**config.mk**
```make
export PLATFORM = ihp-sg13g2
export DESIGN_NAME = l1_i_controller_flat
export DESIGN_NICKNAME = d
export VERILOG_FILES = /design/src/rtl/l1_i_controller_pkg.sv /design/src/rtl/l1_i_controller_if.sv /design/src/rtl/l1_i_controller_tag_array.sv /design/src/rtl/l1_i_controller.sv /design/src/flat_wrapper.sv
export SDC_FILE = /design/constraint.sdc
export NUM_CORES = 1
export LEC_CHECK = 0
export ABC_AREA = 1
export BUFFER_PORTS_ARGS = -buffer_cell sg13g2_buf_2
export CELL_PAD_IN_SITES_DETAIL_PLACEMENT = 0
export CELL_PAD_IN_SITES_GLOBAL_PLACEMENT = 1
export CORE_ASPECT_RATIO = 1.25
export CORE_UTILIZATION = 40
export CTS_BUF_LIST = sg13g2_buf_4 sg13g2_buf_8 sg13g2_buf_16
export DETAILED_ROUTE_END_ITERATION = 6
export PLACE_DENSITY_LB_ADDON = 0.3
export SYNTH_ARGS = -nofsm -noshare
export SYNTH_HDL_FRONTEND = slang
export SYNTH_HIERARCHICAL = 1
export SYNTH_SLANG_ARGS = --single-unit
```
**constraint.sdc**
```tcl
create_clock -name clk -period 3.5 [get_ports clk]
set_clock_uncertainty 0.1 [all_clocks]
set_input_delay 0.175 -clock clk [delete_from_list [all_inputs] [get_ports clk]]
set_output_delay 0.175 -clock clk [all_outputs]
set_load 0.05 [all_outputs]
```
**src/rtl/l1_i_controller_pkg.sv**
```systemverilog
// Shared types and default geometry for the L1 instruction-cache control stage.
package l1_i_pkg;

  // Default tag width; the index takes what is left after tag and line offset.
  localparam int TNUM_DEF = 21;
  localparam int OFF_W    = 6;
  localparam int INUM_DEF = 32 - OFF_W - TNUM_DEF;

  typedef enum logic [2:0] {
    IDLE    = 3'd0,
    COMPARE = 3'd1,
    MISS    = 3'd2,
    REFILL  = 3'd3,
    FLUSH   = 3'd4
  } l1_i_state_t;

endpackage

```
**src/rtl/l1_i_controller_if.sv**
```systemverilog
// Core fetch, data-array and L2 fill signals of the L1 instruction-cache controller.
// master = core / L2 side, slave = controller.
interface l1_i_controller_if #(
  parameter int INUM = l1_i_pkg::INUM_DEF
);

  // Core fetch side
  logic                       read_C_L1;
  logic [31:0]                address_C_L1;
  logic                       flush_C_L1;
  logic                       ready_L1_C;
  logic                       busy_L1_C;

  // Data array side
  logic [INUM-1:0]            index_C_L1;
  logic [l1_i_pkg::OFF_W-1:0] offset;
  logic                       refill;
  logic                       way;

  // L2 line-fill side
  logic                       read_L1_L2;
  logic [31:0]                address_L1_L2;
  logic                       ready_L2_L1;

  modport master (
    output read_C_L1, address_C_L1, flush_C_L1, ready_L2_L1,
    input  ready_L1_C, busy_L1_C, index_C_L1, offset, refill, way,
           read_L1_L2, address_L1_L2
  );

  modport slave (
    input  read_C_L1, address_C_L1, flush_C_L1, ready_L2_L1,
    output ready_L1_C, busy_L1_C, index_C_L1, offset, refill, way,
           read_L1_L2, address_L1_L2
  );

endinterface

```
**src/rtl/l1_i_controller_tag_array.sv**
```systemverilog
// Tag, valid and LRU storage for the 2-way L1 instruction cache.
// Reads are combinational on the presented index; writes land on the clock edge.
// lru holds the way to evict next for each set.
module l1_i_tag_array
  import l1_i_pkg::*;
#(
  parameter  int TNUM = TNUM_DEF,
  parameter  int INUM = INUM_DEF,
  localparam int SETS = 2 ** INUM
) (
  input  logic            clk,
  input  logic            rst,
  input  logic [INUM-1:0] index,
  input  logic [TNUM-1:0] tag_in,
  input  logic            we,
  input  logic            way_we,
  input  logic            lru_we,
  input  logic            lru_in,
  input  logic            clear_set,
  output logic [TNUM-1:0] tag0,
  output logic [TNUM-1:0] tag1,
  output logic            valid0,
  output logic            valid1,
  output logic            lru
);

  logic [TNUM-1:0] tag0_mem [SETS];
  logic [TNUM-1:0] tag1_mem [SETS];
  logic [SETS-1:0] valid0_q;
  logic [SETS-1:0] valid1_q;
  logic [SETS-1:0] lru_q;

  // Tag write on refill; tags are meaningless while their valid bit is clear, so no reset.
  always_ff @(posedge clk) begin
    if (we) begin
      if (way_we) tag1_mem[index] <= tag_in;
      else        tag0_mem[index] <= tag_in;
    end
  end

  // Valid and LRU bits: cleared by reset or per-set flush, set/updated by refill and hits.
  always_ff @(posedge clk) begin
    if (rst) begin
      valid0_q <= '0;
      valid1_q <= '0;
      lru_q    <= '0;
    end else begin
      if (clear_set) begin
        valid0_q[index] <= 1'b0;
        valid1_q[index] <= 1'b0;
      end else if (we) begin
        if (way_we) valid1_q[index] <= 1'b1;
        else        valid0_q[index] <= 1'b1;
      end
      if (clear_set)   lru_q[index] <= 1'b0;
      else if (lru_we) lru_q[index] <= lru_in;
    end
  end

  assign tag0   = tag0_mem[index];
  assign tag1   = tag1_mem[index];
  assign valid0 = valid0_q[index];
  assign valid1 = valid1_q[index];
  assign lru    = lru_q[index];

endmodule

```
**src/rtl/l1_i_controller.sv**
```systemverilog
// Control stage of the 2-way set-associative L1 instruction cache: hit/miss
// resolution, victim choice, L2 line-fill handshake and fence.i flush walk.
module l1_i_controller
  import l1_i_pkg::*;
#(
  parameter  int TNUM = TNUM_DEF,
  parameter  int INUM = 32 - OFF_W - TNUM,
  localparam int SETS = 2 ** INUM
) (
  input  logic               clk,
  input  logic               rst,
  l1_i_controller_if.slave   bus
);

  l1_i_state_t     state;
  logic [31:0]     addr_q;
  logic            victim_q;
  logic [INUM-1:0] cnt_q;

  logic [TNUM-1:0] tag_l;
  logic [INUM-1:0] idx_l;
  logic [INUM-1:0] ta_index;
  logic [TNUM-1:0] tag0;
  logic [TNUM-1:0] tag1;
  logic            valid0;
  logic            valid1;
  logic            lru;
  logic            hit0;
  logic            hit1;
  logic            hit;
  logic            victim_c;
  logic            ta_we;
  logic            lru_we;
  logic            lru_in;
  logic            clear_set;

  assign tag_l = addr_q[31 -: TNUM];
  assign idx_l = addr_q[OFF_W +: INUM];

  assign hit0 = valid0 && (tag0 == tag_l);
  assign hit1 = valid1 && (tag1 == tag_l);
  assign hit  = hit0 || hit1;

  // Fill an empty way first (way0 before way1); only evict by LRU when the set is full.
  assign victim_c = !valid0 ? 1'b0 : (!valid1 ? 1'b1 : lru);

  // Tag store control: the flush walk owns the index while it runs.
  always_comb begin
    ta_index  = (state == FLUSH) ? cnt_q : idx_l;
    ta_we     = (state == REFILL);
    clear_set = (state == FLUSH);
    lru_we    = (state == REFILL) || ((state == COMPARE) && hit);
    lru_in    = (state == REFILL) ? ~victim_q : ~hit1;
  end

  l1_i_tag_array #(
    .TNUM (TNUM),
    .INUM (INUM)
  ) u_tags (
    .clk       (clk),
    .rst       (rst),
    .index     (ta_index),
    .tag_in    (tag_l),
    .we        (ta_we),
    .way_we    (victim_q),
    .lru_we    (lru_we),
    .lru_in    (lru_in),
    .clear_set (clear_set),
    .tag0      (tag0),
    .tag1      (tag1),
    .valid0    (valid0),
    .valid1    (valid1),
    .lru       (lru)
  );

  // Main FSM; after a refill it returns to COMPARE so the fetch completes through the hit path.
  always_ff @(posedge clk) begin
    if (rst) begin
      state    <= IDLE;
      addr_q   <= '0;
      victim_q <= 1'b0;
      cnt_q    <= '0;
    end else begin
      case (state)
        IDLE: begin
          if (bus.flush_C_L1) begin
            cnt_q <= '0;
            state <= FLUSH;
          end else if (bus.read_C_L1) begin
            addr_q <= bus.address_C_L1;
            state  <= COMPARE;
          end
        end
        COMPARE: begin
          if (hit) begin
            state <= IDLE;
          end else begin
            victim_q <= victim_c;
            state    <= MISS;
          end
        end
        MISS: begin
          if (bus.ready_L2_L1) state <= REFILL;
        end
        REFILL: begin
          state <= COMPARE;
        end
        FLUSH: begin
          cnt_q <= cnt_q + INUM'(1);
          if (cnt_q == INUM'(SETS - 1)) state <= IDLE;
        end
        default: state <= IDLE;
      endcase
    end
  end

  // Two ways holding the same valid tag would mean the tag store is corrupt.
  always_ff @(posedge clk) begin
    if (!rst && state == COMPARE) begin
      assert (!(hit0 && hit1));
    end
  end

  assign bus.ready_L1_C    = (state == COMPARE) && hit;
  assign bus.busy_L1_C     = (state != IDLE);
  assign bus.index_C_L1    = (state == IDLE) ? bus.address_C_L1[OFF_W +: INUM] : idx_l;
  assign bus.offset        = (state == IDLE) ? bus.address_C_L1[OFF_W-1:0] : addr_q[OFF_W-1:0];
  assign bus.refill        = (state == REFILL);
  assign bus.way           = (state == COMPARE) ? hit1 :
                             ((state == MISS) || (state == REFILL)) ? victim_q : 1'b0;
  assign bus.read_L1_L2    = (state == MISS);
  assign bus.address_L1_L2 = {addr_q[31:OFF_W], {OFF_W{1'b0}}};

endmodule
```
**src/flat_wrapper.sv**
```systemverilog
// flat-port wrapper written by rule: the top's interface ports become plain ports
module l1_i_controller_flat import l1_i_pkg::*;
#(
  parameter  int TNUM = TNUM_DEF,
  parameter  int INUM = 32 - OFF_W - TNUM,
  localparam int SETS = 2 ** INUM
)
  (clk, rst, bus_read_C_L1, bus_address_C_L1, bus_flush_C_L1, bus_ready_L2_L1, bus_ready_L1_C, bus_busy_L1_C, bus_index_C_L1, bus_offset, bus_refill, bus_way, bus_read_L1_L2, bus_address_L1_L2);
  l1_i_controller_if #(.INUM(INUM)) bus_i ();
  input  logic clk;
  input  logic rst;
  input wire logic [$bits(bus_i.read_C_L1)-1:0] bus_read_C_L1;
  input wire logic [$bits(bus_i.address_C_L1)-1:0] bus_address_C_L1;
  input wire logic [$bits(bus_i.flush_C_L1)-1:0] bus_flush_C_L1;
  input wire logic [$bits(bus_i.ready_L2_L1)-1:0] bus_ready_L2_L1;
  output wire logic [$bits(bus_i.ready_L1_C)-1:0] bus_ready_L1_C;
  output wire logic [$bits(bus_i.busy_L1_C)-1:0] bus_busy_L1_C;
  output wire logic [$bits(bus_i.index_C_L1)-1:0] bus_index_C_L1;
  output wire logic [$bits(bus_i.offset)-1:0] bus_offset;
  output wire logic [$bits(bus_i.refill)-1:0] bus_refill;
  output wire logic [$bits(bus_i.way)-1:0] bus_way;
  output wire logic [$bits(bus_i.read_L1_L2)-1:0] bus_read_L1_L2;
  output wire logic [$bits(bus_i.address_L1_L2)-1:0] bus_address_L1_L2;
  assign bus_i.read_C_L1 = bus_read_C_L1;
  assign bus_i.address_C_L1 = bus_address_C_L1;
  assign bus_i.flush_C_L1 = bus_flush_C_L1;
  assign bus_i.ready_L2_L1 = bus_ready_L2_L1;
  assign bus_ready_L1_C = bus_i.ready_L1_C;
  assign bus_busy_L1_C = bus_i.busy_L1_C;
  assign bus_index_C_L1 = bus_i.index_C_L1;
  assign bus_offset = bus_i.offset;
  assign bus_refill = bus_i.refill;
  assign bus_way = bus_i.way;
  assign bus_read_L1_L2 = bus_i.read_L1_L2;
  assign bus_address_L1_L2 = bus_i.address_L1_L2;
  l1_i_controller #(.TNUM(TNUM), .INUM(INUM)) u_core (.clk(clk), .rst(rst), .bus(bus_i));
endmodule
```
After elaboration in Yosys (flattened, before gate mapping)

Memory sizes are Yosys's and may differ from the RTL's.
Cells that the tools add are included.

Register bits: 137
Bits in writable memories: 1344
Input port bits: 37
Word-level logic and storage cells: 92
Memories kept: 2

Add/subtract/negate cells: 1
$lt $le $gt $ge: 2
Eq/ne operators: 12
Mux-type cells: 39
Bitwise gates (word level): 10
Reduce and logical (&&, ||, !) cells: 19

Memories:

| memory                 | words | bits a word | read ports | clocked after Yosys merged registers in | write ports | RTL line                        | RTL |
|---|---|---|---|---|---|---|---|
| u_core.u_tags.tag0_mem | 32    | 21          | 1          | 0                                       | 1           | l1_i_controller_tag_array.sv:27 | `logic [TNUM-1:0] tag0_mem [SETS];` |
| u_core.u_tags.tag1_mem | 32    | 21          | 1          | 0                                       | 1           | l1_i_controller_tag_array.sv:28 | `logic [TNUM-1:0] tag1_mem [SETS];` |

Operators with widths:

| kind                                                                                | count |
|---|---|
| 32-bit two-way mux                                                                  | 8 |
| 32-bit AND                                                                          | 3 |
| 32-bit bitwise OR                                                                   | 2 |
| 21-bit equality test                                                                | 2 |
| 32-bit bitwise mux                                                                  | 1 |
| 32-bit inverter                                                                     | 1 |
| 1-bit binary-select mux with 5-bit select                                           | 3 |
| 1-bit two-way mux                                                                   | 15 |
| 5-bit two-way mux                                                                   | 3 |
| 3-bit case mux with 5 select lines                                                  | 1 |
| 3-bit two-way mux                                                                   | 4 |
| 5-bit case mux with 2 select lines                                                  | 1 |
| 2-bit != test, second input constant                                                | 4 |
| 2-bit AND reduction                                                                 | 4 |
| 2-bit nonzero test                                                                  | 4 |
| 3-bit by 2-bit equality test with 1-bit output, second input constant               | 2 |
| 5-bit by 6-bit < comparator with 1-bit output, second input constant                | 1 |
| 6-bit two-way mux                                                                   | 1 |
| 3-bit AND reduction                                                                 | 2 |
| 5-bit by 1-bit adder with 5-bit output, second input constant                       | 1 |
| 1-bit demux with 5-bit select                                                       | 1 |
| 5-bit equality test, second input constant                                          | 1 |
| 5-bit by 1-bit greater-or-equal comparator with 1-bit output, second input constant | 1 |
| 1-bit logical AND                                                                   | 4 |
| 8 further kinds                                                                     | 13 |

Logic depth before layout (Yosys ltp)

Gate-level depths: netlist (run 1).

Word-level depth: 10
Depth in mapped cells: 33

Hierarchy

Netlist (run 1), hierarchy kept.

Modules (own cells, without submodules):

| module          | times used | cells an instance | area an instance (µm²) | sequential area each (µm²) |
|---|---|---|---|---|
| l1_i_tag_array  | 1          | 8466              | 132398.6               | 70543.9 |
| l1_i_controller | 1          | 502               | 5958.4                 | 2008.5 |

Worst setup path before layout (run 1)

Ideal clock, no wire load.

Path kind: reg-to-reg
Start: register u_core.state[1]
End: register u_core.u_tags.lru_q[0]
Setup time: 0.126 ns
Arrival: 2.483 ns
Required time: 3.274 ns
Setup slack: 0.791 ns
Cell stages (with the launch flop): 31
Path buffers: 8
Cell sequence: dfrbpq_1 nor2_2 nand2_1 buf_2 o21ai_1 buf_8 inv_1 nand2_1 buf_4 buf_8 buf_8 buf_8 nor2b_1 nor2_1 nand2_1 nand2_1 nand2_1 nor2_1 nand2_1 xor2_1 nor2_2 nand2_2 nor2_2 nand3_1 nand2_1 a21o_1 and3_1 buf_1 buf_2 nand2_1 a21oi_1

RTL lines:

| element                         | RTL line                        | RTL |
|---|---|---|
| from (decl)                     | l1_i_controller.sv:15           | `l1_i_state_t state;` |
| from (signal assigned)          | l1_i_controller.sv:79           | `state <= IDLE;` |
| from (signal assigned)          | l1_i_controller.sv:88           | `state <= FLUSH;` |
| from (signal assigned)          | l1_i_controller.sv:91           | `state <= COMPARE;` |
| 3-bit equality test             | l1_i_controller.sv:49           | `ta_index = (state == FLUSH) ? cnt_q : idx_l;` |
| 5-bit two-way mux               | l1_i_controller.sv:49           |  |
| net u_core.ta_index[1]          | l1_i_controller.sv:22           | `logic [INUM-1:0] ta_index;` |
| memory read 32 x 21 bit         | -                               |  |
| net u_core.tag1[20]             | l1_i_controller.sv:24           | `logic [TNUM-1:0] tag1;` |
| 21-bit equality test            | l1_i_controller.sv:41           | `assign hit1 = valid1 && (tag1 == tag_l);` |
| 1-bit logical AND               | l1_i_controller.sv:41           |  |
| 1-bit logical OR                | l1_i_controller.sv:42           | `assign hit = hit0 \|\| hit1;` |
| 1-bit logical AND               | l1_i_controller.sv:52           | `lru_we = (state == REFILL) \|\| ((state == COMPARE) && hit);` |
| 1-bit logical OR                | l1_i_controller.sv:52           |  |
| net u_core.lru_we               | l1_i_controller.sv:33           | `logic lru_we;` |
| 2-bit nonzero test (no line)    | -                               |  |
| to (signal, indexed assignment) | l1_i_controller_tag_array.sv:56 | `else if (lru_we) lru_q[index] <= lru_in;` |
| to (decl)                       | l1_i_controller_tag_array.sv:31 | `logic [SETS-1:0] lru_q;` |

The timed path passes the listed nets, and every way through them passes these cells. The select of a mux whose other input is x is not followed.
A chain may end at the register's enable or synchronous reset.

Worst setup path in the final report (run 1)

Start: register u_core.state[1]
End: output bus_way

Longest elaborated chain between the ends: 6

Ends and longest elaborated chain:

| element                 | RTL line               | RTL |
|---|---|---|
| 3-bit equality test     | l1_i_controller.sv:49  |  |
| 5-bit two-way mux       | l1_i_controller.sv:49  |  |
| net u_core.ta_index[0]  | l1_i_controller.sv:22  |  |
| memory read 32 x 21 bit | -                      |  |
| net u_core.tag1[14]     | l1_i_controller.sv:24  |  |
| 21-bit equality test    | l1_i_controller.sv:41  |  |
| 1-bit logical AND       | l1_i_controller.sv:41  |  |
| 1-bit two-way mux       | l1_i_controller.sv:129 | `assign bus.way = (state == COMPARE) ? hit1 :` |
| to (decl)               | flat_wrapper.sv:21     | `output wire logic [$bits(bus_i.way)-1:0] bus_way;` |

The timed path passes the listed nets, and every way through them passes these cells. The select of a mux whose other input is x is not followed.

==> reports/metrics.cfg, run 1 <==
[status]
status = complete, but fails checks
violations = max-fanout violations, negative setup slack

[synthesis]
yosys_warnings = 5
syn_area_um2 = 138000
synth_largest_area_cell = dfrbpq_1
syn_inst = 8968
synth_area_leaders = dfrbpq_1 52%, nand2_1 13%, o21ai_1 9.7%
synth_top_area_share = 0.524
ys_types = 34
synth-seq-area-share = 0.524
ys_ff_latch = 1481
postSynthAreaPerCell_um2 = 15.4

[floorplan]
ios = 85
die_w_um = 561
die_area_um2 = 389000
rows = 173
initial_core_util = 0.403
die_height_um = 693
nWellTaps = 0
coreArea_um2 = 344000

[critical_path]
critPathBufInv = 11
cp-end-kind = primary output
ff2ff_path_depth = 32
cp_data_required_time_ns = 3.22
critical_path.top_delay_family = simple AND/OR/NAND/NOR gates
cp_common_cell = nand2_2
cp-start-kind = register
r2r-end = u_core/u_tags/lru_q[18]
r2r_slack_ns = 0.15
r2r-start = u_core/state[1]
arrival_ns = 3.25
slowest_stage = dfrbpq_1
crit_path_max_fanout = 8
setup.worst_path.class = register to primary output
slowest_delay_ns = 0.19

[drt]
ant_nets = 0
vias = 64163
drtIter0Drc = 3599
wl_mm = 352
viasPerCell = 5.63
drc_errors = 0
post_drt_wl_per_cell_um = 30.9
firstDrtPassIters = 5

[cts]
clockBufferDepth = 4
cts_buffers = 235
cts_sinks = 1481
htreeDepth = 5
insertion_delay_ns = 0.46
root_buffer = buf_16
cts_tree = built
clk_pin_slew_ns = 0.02

[global_route]
overflow = 0
grt_pass1_wl_mm = 502
grt_pass1_vias = 63690
antenna_found_initial = 10
track_usage = 0.114
grt_max_degree = 17

[sta]
hold_violations = 0
tightest_slew_ns = 0.699
max_slew_margin = 0.721
drv_fanout = 2
min_period_ns = 3.53
setup_tns_ns = -0.0456
setup_slack_ns = -0.0258
slew_violations = 0
period_share = 1.01
rsz0062_at_grt = true
timing.fmax_mhz = 284
finalSetupViolations = 2

[placed_design]
numPortBuffers = 78
gp_congestion = 0.534
dp_hpwl_mm = 279
dp_cells = 11076

[finish]
nNetsFinal = 11421
regArea_um2 = 72600
drive_gt1_frac = 0.108
fin_cells = 11391
synthToLayoutAreaGrowth_pct = 19.9
multi_input_area_um2 = 54300
final.fill_count = 20505

[hold_path]
holdPathStages = 4
hold_path_startpoint = bus_address_C_L1[28]
worstHoldPathType = input port to register
holdPathEnd = u_core/addr_q[28]

[power]
p_int_uw = 34100
ir_drop_mv = 14.6
p_clk_frac = 0.368
p_per_area_nw_per_um2 = 252
seq_power_share = 0.554
leakage_uw = 11.9
p_comb_frac = 0.077
switching_share = 0.182
netSwitchingPower_uw = 7620

[job]
cap_viol_max_count = 0

==> tightest hold or removal path: stages <==
cell,delay (ns)
dlygate4sd3_1,0.36
buf_2,0.08
inv_1,0.03
a21oi_1,0.05
==> cell usage after synthesis <==
cell type	n
nand2_1	2458
dfrbpq_1	1481
o21ai_1	1472
nor2b_1	1298
nor2_1	865
buf_4	304
inv_1	209
buf_1	207
buf_8	195
a21oi_1	185
nand2_2	55
nor3_1	51
buf_2	50
inv_2	27
nand2b_1	22
xor2_1	19
nand4_1	11
inv_4	10
nand3_1	8
nor3_2	8
buf_16	6
inv_8	5
nor2_2	4
nor4_1	4
a22oi_1	3
a21o_1	2
tiehi	2
and2_1	1
and3_1	1
and3_2	1
mux2_1	1
nand2b_2	1
nand3b_1	1
tielo	1
==> cell type report <==
| cell class | count | area share |
|---|---|---|
| diodes | 1 | 0.0000328 |
| clock buffers | 242 | 0.0662 |
| clock inverters | 1 | 0.0000328 |
| inverters | 251 | 0.00934 |
| multi-input cells | 6471 | 0.327 |
| flip-flops and latches | 1481 | 0.437 |
| tie cells | 1487 | 0.0651 |
| repair buffers | 1457 | 0.0946 |
==> state kept, by name, indices dropped and copies added, names as in the netlist <==
| signal | count |
|---|---|
| u_core/state | 3 |
| u_core/u_tags/lru_q | 32 |
| u_core/cnt_q | 5 |
| u_core/u_tags/tag0_mem | 672 |
| u_core/victim_q | 1 |
| u_core/u_tags/valid1_q | 32 |
| u_core/addr_q | 32 |
| u_core/u_tags/valid0_q | 32 |
| u_core/u_tags/tag1_mem | 672 |
==> what timing repair did <==
item                       in CTS  in global routing
hold buffers                   39                  2
setup buffers                  53                 14
hold endpoints to repair       44                  2
setup endpoints to repair      36                 34
resized for setup             306                184
pin swaps                      74                 71
==> cells in the final DEF (no fill, tap or decap), types with 2 or more instances in the layout <==
| cell type | Yosys | layout |
|---|---|---|
| a21o_1 | 2 | 2 |
| a21oi_1 | 185 | 157 |
| a21oi_2 | 0 | 28 |
| a22oi_1 | 3 | 3 |
| buf_1 | 207 | 880 |
| buf_16 | 6 | 273 |
| buf_2 | 50 | 272 |
| buf_4 | 304 | 80 |
| buf_8 | 195 | 153 |
| dfrbpq_1 | 1481 | 1480 |
| dlygate4sd3_1 | 0 | 41 |
| inv_1 | 209 | 205 |
| inv_2 | 27 | 30 |
| inv_4 | 10 | 12 |
| inv_8 | 5 | 5 |
| nand2_1 | 2458 | 2233 |
| nand2_2 | 55 | 280 |
| nand2b_1 | 22 | 22 |
| nand3_1 | 8 | 8 |
| nand4_1 | 11 | 11 |
| nor2_1 | 865 | 793 |
| nor2_2 | 4 | 76 |
| nor2b_1 | 1298 | 1294 |
| nor2b_2 | 0 | 4 |
| nor3_1 | 51 | 49 |
| nor3_2 | 8 | 10 |
| nor4_2 | 0 | 3 |
| o21ai_1 | 1472 | 1472 |
| tiehi | 2 | 1481 |
| tielo | 1 | 6 |
| xor2_1 | 19 | 19 |
==> worst max path at each step <==
stage | endpoint | cells after the start | from
finish | bus_way | 27 | u_core/state[1]
global route | bus_ready_L1_C | 25 | u_core/state[0]
floorplan | u_core/u_tags/lru_q[0] | 30 | u_core/state[1]
global placement | u_core/u_tags/lru_q[5] | 27 | u_core/state[1]
detailed placement | u_core/u_tags/lru_q[16] | 31 | u_core/state[1]
CTS | bus_way | 30 | u_core/state[0]
==> power by group through the flow <==
stage          clock network [uW]  registers [uW]  logic [uW]
2_1_floorplan                   0           23300        1670
3_3_place_gp                    0           23300        2950
3_5_place_dp                    0           23300        2960
4_1_cts                     15500           23200        3170
5_1_grt                     16100           23200        3490
6_report                    15400           23200        3230
==> kinds of logic after synthesis <==
kind of cell,after synthesis,synth area share
DFF,1481,0.524
buffers and inverters,1013,0.0923
and+or+nand+nor,4789,0.272
xor gates and xnor gates,19,0.00199
other,3,0.000157
AOI/OAI and AO/OA,1662,0.109
muxes,1,0.000131
==> routing by layer <==
| layer | wire length (um) | track usage | vias up | part of all wire |
|---|---|---|---|---|
| Metal1 | - | - | 32828 | - |
| Metal2 | 182000 | 0.273 | 29620 | 0.52 |
| Metal3 | 148000 | 0.179 | 1684 | 0.42 |
| Metal4 | 21000 | 0.0119 | 31 | 0.060 |
| Metal5 | 408 | 0.000244 | - | 0.0012 |
==> per-stage QoR <==
step / utilization / setup slack (ns) / hold slack [ns] / cell area (um^2) / total power (uW)
2_1_floorplan: - / 0.791 / 0.164 / 149000 / 24900
3_3_place_gp: 0.441 / -0.193 / 0.174 / 151000 / 26300
3_5_place_dp: 0.441 / -0.410 / 0.178 / 152000 / 26300
4_1_cts: 0.480 / -0.169 / 0.00488 / 165000 / 41800
5_1_grt: 0.483 / -0.372 / 0.0167 / 166000 / 42800
6_report: 0.483 / -0.0258 / 0.170 / 166000 / 41800
(Power assumes the default switching activity.)
==> run 2: changes to the inputs <==
==> constraint.sdc (replaced) <==
create_clock -name clk -period 3.9 [get_ports clk]
set_clock_uncertainty 0.1 [all_clocks]
set_input_delay 0.195 -clock clk [delete_from_list [all_inputs] [get_ports clk]]
set_output_delay 0.195 -clock clk [all_outputs]
set_load 0.05 [all_outputs]
==> reports/metrics.cfg, run 2 (synthesis results as in run 1) <==
[floorplan]
die_height_um = 693
initial_core_util = 0.403
die_area_um2 = 389000
coreArea_um2 = 344000
die_w_um = 561
rows = 173
ios = 85
nWellTaps = 0

[cts]
cts_tree = built
cts_sinks = 1481
cts_buffers = 235
clk_pin_slew_ns = 0.03
htreeDepth = 5
root_buffer = buf_16
clockBufferDepth = 4
insertion_delay_ns = 0.47

[sta]
max_slew_margin = 0.769
drv_fanout = 2
setup_slack_ns = 0.325
hold_violations = 0
tightest_slew_ns = 0.579
min_period_ns = 3.58
period_share = 0.917
finalSetupViolations = 0
slew_violations = 0
timing.fmax_mhz = 280

[finish]
final.fill_count = 20725
nNetsFinal = 11262
final_core_util = 0.472
final_cell_mix = 2329 x nand2_1, 1481 x tiehi, 1478 x dfrbpq_1
regArea_um2 = 72600
layout_commonest_cell = nand2_1
reg_top3 = u_core/u_tags/tag0_mem (672), u_core/u_tags/tag1_mem (672)
synthToLayoutAreaGrowth_pct = 17.3
multi_input_area_um2 = 53700
drive_gt1_frac = 0.0866

[critical_path]
cp-end-kind = register
r2r_slack_ns = 0.32
cp_data_required_time_ns = 4.10
crit_path_end = u_core/u_tags/lru_q[17]
crit_start = u_core/state[1]
r2r-end = u_core/u_tags/lru_q[17]
ff2ff_path_depth = 33
cp-start-kind = register
r2r-start = u_core/state[1]
arrival_ns = 3.78
setup.worst_path.class = register to register
crit_path_max_fanout = 8
slowest_delay_ns = 0.26
cp_common_cell = nand2_1
slowest_stage = nand3_1

[placed_design]
dp_hpwl_mm = 272
numPortBuffers = 78
gp_congestion = 0.540
place_ws_ns = 0.0517

[drt]
drc_errors = 0
ant_nets = 0
wl_mm = 344
firstDrtPassIters = 5
vias = 63285
drtIter0Drc = 3742
post_drt_wl_per_cell_um = 30.6
viasPerCell = 5.63

[hold_path]
worstHoldPathType = input port to register

[job]
cap_viol_max_count = 0

[global_route]
grt_max_degree = 17
antenna_found_initial = 8
grt_pass1_vias = 62484
track_usage = 0.111
grt_pass1_wl_mm = 491
overflow = 0

[power]
ir_drop_mv = 9.89
p_total_uw = 37300
leakage_uw = 12.1
p_per_area_nw_per_um2 = 230

[status]
violations = max-fanout violations
status = complete, but fails checks

[run 2: cell types whose count changed in the layout (fill, tap and decap cells not counted), sizes merged]
cell / change
antennanp: +3
dlygate4sd3: -6
buf: -153
[run 2: worst min path at each step]
| stage | depth (start not counted) | from | end | slack, ns |
|---|---|---|---|---|
| 2_1_floorplan | 2 | u_core/u_tags/tag0_mem[28][12] | u_core/u_tags/tag0_mem[28][12] | 0.16 |
| 3_3_place_gp | 2 | u_core/u_tags/tag0_mem[3][10] | u_core/u_tags/tag0_mem[3][10] | 0.17 |
| 3_5_place_dp | 2 | u_core/u_tags/tag1_mem[31][6] | u_core/u_tags/tag1_mem[31][6] | 0.18 |
| 4_1_cts | 3 | bus_read_C_L1 | u_core/addr_q[25] | 0.003 |
| 5_1_grt | 3 | bus_read_C_L1 | u_core/addr_q[25] | 0.005 |
| 6_report | 3 | bus_read_C_L1 | u_core/addr_q[25] | 0.13 |
[run 2: per-layer routing]
metal,wire length (um),track usage,part of all wire,vias to the layer above
Metal1,-,-,-,32450
Metal4,18200,0.00925,0.053,22
Metal2,179000,0.269,0.52,29293
Metal3,146000,0.175,0.43,1520
Metal5,144,0,0.00042,-
[run 2: critical path: cells and delay by family, from the launching register on]
| family | cells | cell delay (ns) |
|---|---|---|
| and+or+nand+nor | 18 | 1.62 |
| DFF | 1 | 0.19 |
| buffers and inverters | 11 | 1.14 |
| AOI/OAI and AO/OA | 4 | 0.33 |
[run 2: timing repair]
item | in CTS | in global routing
pin swaps | 7 | 44
endpoints found under the setup margin | 16 | 33
gates resized for setup | 59 | 378
setup buffers | 8 | 13
hold buffers | 35 | 0
endpoints found under the hold margin | 47 | 0
[run 2: power breakdown]
group / switching [uW] / internal, uW
combinational: 1910 / 734
sequential: 95.9 / 20700
clock: 4790 / 9030
total: 6800 / 30500
[run 2: per-stage QoR]
step | hold slack (ns) | setup TNS [ns] | std cells | cell area (um^2)
5_1_grt | 0.00480 | -0.0352 | 11235 | 162000
3_3_place_gp | 0.174 | 0 | 10941 | 149000
2_1_floorplan | 0.164 | 0 | 10452 | 149000
6_report | 0.131 | 0 | 11235 | 162000
3_5_place_dp | 0.178 | 0 | 10941 | 149000
4_1_cts | 0.00262 | -0.0000502 | 11224 | 160000
[run 2: area by class of cell]
class / count / area share
inverter: 251 / 0.00948
tie: 1487 / 0.0665
multi-input combinational: 6471 / 0.331
sequential: 1481 / 0.447
timing repair buffer: 1298 / 0.0782
clock buffer: 242 / 0.0676
clock inverter: 1 / 0.0000335
antenna: 4 / 0.000134
==> run 3: changes to the inputs <==
--- a/config.mk
+++ b/config.mk
@@ -10,6 +10,7 @@
 export CELL_PAD_IN_SITES_DETAIL_PLACEMENT = 0
 export CELL_PAD_IN_SITES_GLOBAL_PLACEMENT = 1
 export CORE_ASPECT_RATIO = 1.25
+export CORE_MARGIN = 25
 export CORE_UTILIZATION = 40
 export CTS_BUF_LIST = sg13g2_buf_4 sg13g2_buf_8 sg13g2_buf_16
 export DETAILED_ROUTE_END_ITERATION = 6
==> reports/metrics.cfg, run 3 (synthesis results as in run 1) <==
[critical_path]
setup.worst_path.class = register to primary output
arrival_ns = 3.29
crit_start = u_core/state[1]
cp-end-kind = primary output
cp-start-kind = register
r2r-start = u_core/state[1]
ff2ff_path_depth = 29
crit_path_max_fanout = 8
r2r-end = u_core/u_tags/lru_q[15]
crit_path_end = bus_ready_L1_C
cp_data_required_time_ns = 3.61
r2r_slack_ns = 0.46

[global_route]
grtUsagemetal2 = 0.272
use_metal4 = 0.00453
grt_pass1_wl_mm = 498
metal3_usage = 0.163
grt_pass1_vias = 62675
overflow = 0
grt_max_degree = 17
top_usage_layer = Metal2
track_usage = 0.107
antenna_found_initial = 5

[placed_design]
numPortBuffers = 78
gp_congestion = 0.496
place_ws_ns = -0.149
dp_hpwl_mm = 274
placed_area_um2 = 149000

[cts]
root_buffer = buf_16
cts_tree = built
clockBufferDepth = 4
cts_buffers = 235
cts_sinks = 1481
insertion_delay_ns = 0.46
htreeDepth = 5
clk_pin_slew_ns = 0.02

[drt]
viasPerCell = 5.65
ant_nets = 0
drc_errors = 0
drtIter0Drc = 3723
wl_mm = 349
post_drt_wl_per_cell_um = 30.9
firstDrtPassIters = 5
vias = 63912

[finish]
stdcell_area_um2 = 164000
drive_gt1_frac = 0.104
nNetsFinal = 11342
final_cell_mix = 2222 x nand2_1, 1481 x tiehi, 1479 x dfrbpq_1
final.fill_count = 20573
layout_commonest_cell = nand2_1
synthToLayoutAreaGrowth_pct = 18.8
reg_top3 = u_core/u_tags/tag0_mem (672), u_core/u_tags/tag1_mem (672)

[sta]
tightest_slew_ns = 0.675
period_share = 0.920
max_slew_margin = 0.731
setup_slack_ns = 0.311
hold_violations = 0
min_period_ns = 3.59
drv_fanout = 2
finalSetupViolations = 0
timing.fmax_mhz = 279
slew_violations = 0
rsz0062_at_grt = true

[status]
violations = max-fanout violations
status = complete, but fails checks

[floorplan]
nWellTaps = 0
die_height_um = 708
die_w_um = 576
ios = 85
initial_core_util = 0.403
rows = 173
coreArea_um2 = 343000
die_area_um2 = 408000

[power]
ir_drop_mv = 9.81
p_per_area_nw_per_um2 = 227
leakage_uw = 12.0

[job]
cap_viol_max_count = 0

[hold_path]
worstHoldPathType = register to register

run 3: worst min path at each step:
stage	startpoint	to	slack [ns]	depth (start not counted)
after floorplan	u_core/u_tags/tag0_mem[28][12]	u_core/u_tags/tag0_mem[28][12]	0.16	2
after global placement	u_core/u_tags/tag1_mem[21][13]	u_core/u_tags/tag1_mem[21][13]	0.17	2
after detailed placement	u_core/u_tags/tag0_mem[10][13]	u_core/u_tags/tag0_mem[10][13]	0.18	2
after CTS	bus_address_C_L1[1]	u_core/addr_q[1]	0.02	4
after global routing	bus_address_C_L1[22]	u_core/addr_q[22]	0.008	4
final	u_core/u_tags/tag0_mem[27][8]	u_core/u_tags/tag0_mem[27][8]	0.18	2
run 3: layer usage:
metal,part of all wire,vias to the layer above,routed length [um]
Metal1,-,32582,-
Metal2,0.54,29739,189000
Metal3,0.41,1587,144000
Metal4,0.047,4,16500
Metal5,0.000017,-,6
run 3: power breakdown:
group	total, uW	internal, uW	switching (uW)
Clock	13800	9030	4790
Combinational	2780	825	1950
Sequential	20800	20700	89.3
Total	37400	30500	6830
run 3: critical path: stages, from the launching register on:
cell      delay (ns)
dfrbpq_2        0.18
nor2_2          0.07
nand2_2         0.10
buf_1           0.09
buf_1           0.09
nand2_1         0.04
o21ai_1         0.08
buf_8           0.11
buf_4           0.08
nor3_2          0.19
buf_4           0.19
buf_4           0.15
buf_4           0.14
nand2_2         0.12
nand2_1         0.07
nor2_1          0.07
nand2_2         0.08
o21ai_1         0.08
nor2_1          0.08
nand4_1         0.15
nor2b_1         0.09
nand3_1         0.16
buf_4           0.14
a21oi_2         0.12
buf_8           0.13
run 3: repair_timing:
action / CTS / global route
setup buffers: 10 / 32
gates resized for setup: 173 / 425
pin swaps: 20 / 92
setup endpoints to repair: 34 / 3
endpoints found under the hold margin: 47 / 0
hold buffers: 55 / 0
run 3: cell type report:
| type | instances | area, um^2 | share of cell area |
|---|---|---|---|
| inverter | 251 | 1540 | 0.00939 |
| antenna | 1 | 5.44 | 0.0000331 |
| clock buffer | 242 | 11000 | 0.0668 |
| multi-input combinational | 6471 | 54300 | 0.330 |
| tie | 1487 | 10800 | 0.0657 |
| clock inverter | 1 | 5.44 | 0.0000331 |
| timing repair buffer | 1378 | 14200 | 0.0863 |
| sequential | 1481 | 72600 | 0.441 |
run 3: stage by stage:
step,hold slack (ns),std cells,power [uW],util,setup TNS [ns]
6_report,0.183,11312,37400,0.479,0
5_1_grt,0.00772,11311,38300,0.479,-0.148
4_1_cts,0.0200,11297,37300,0.472,0
3_5_place_dp,0.178,10991,23400,0.435,-3.70
3_3_place_gp,0.175,10991,23400,0.435,-3.58
2_1_floorplan,0.164,10452,22400,-,0
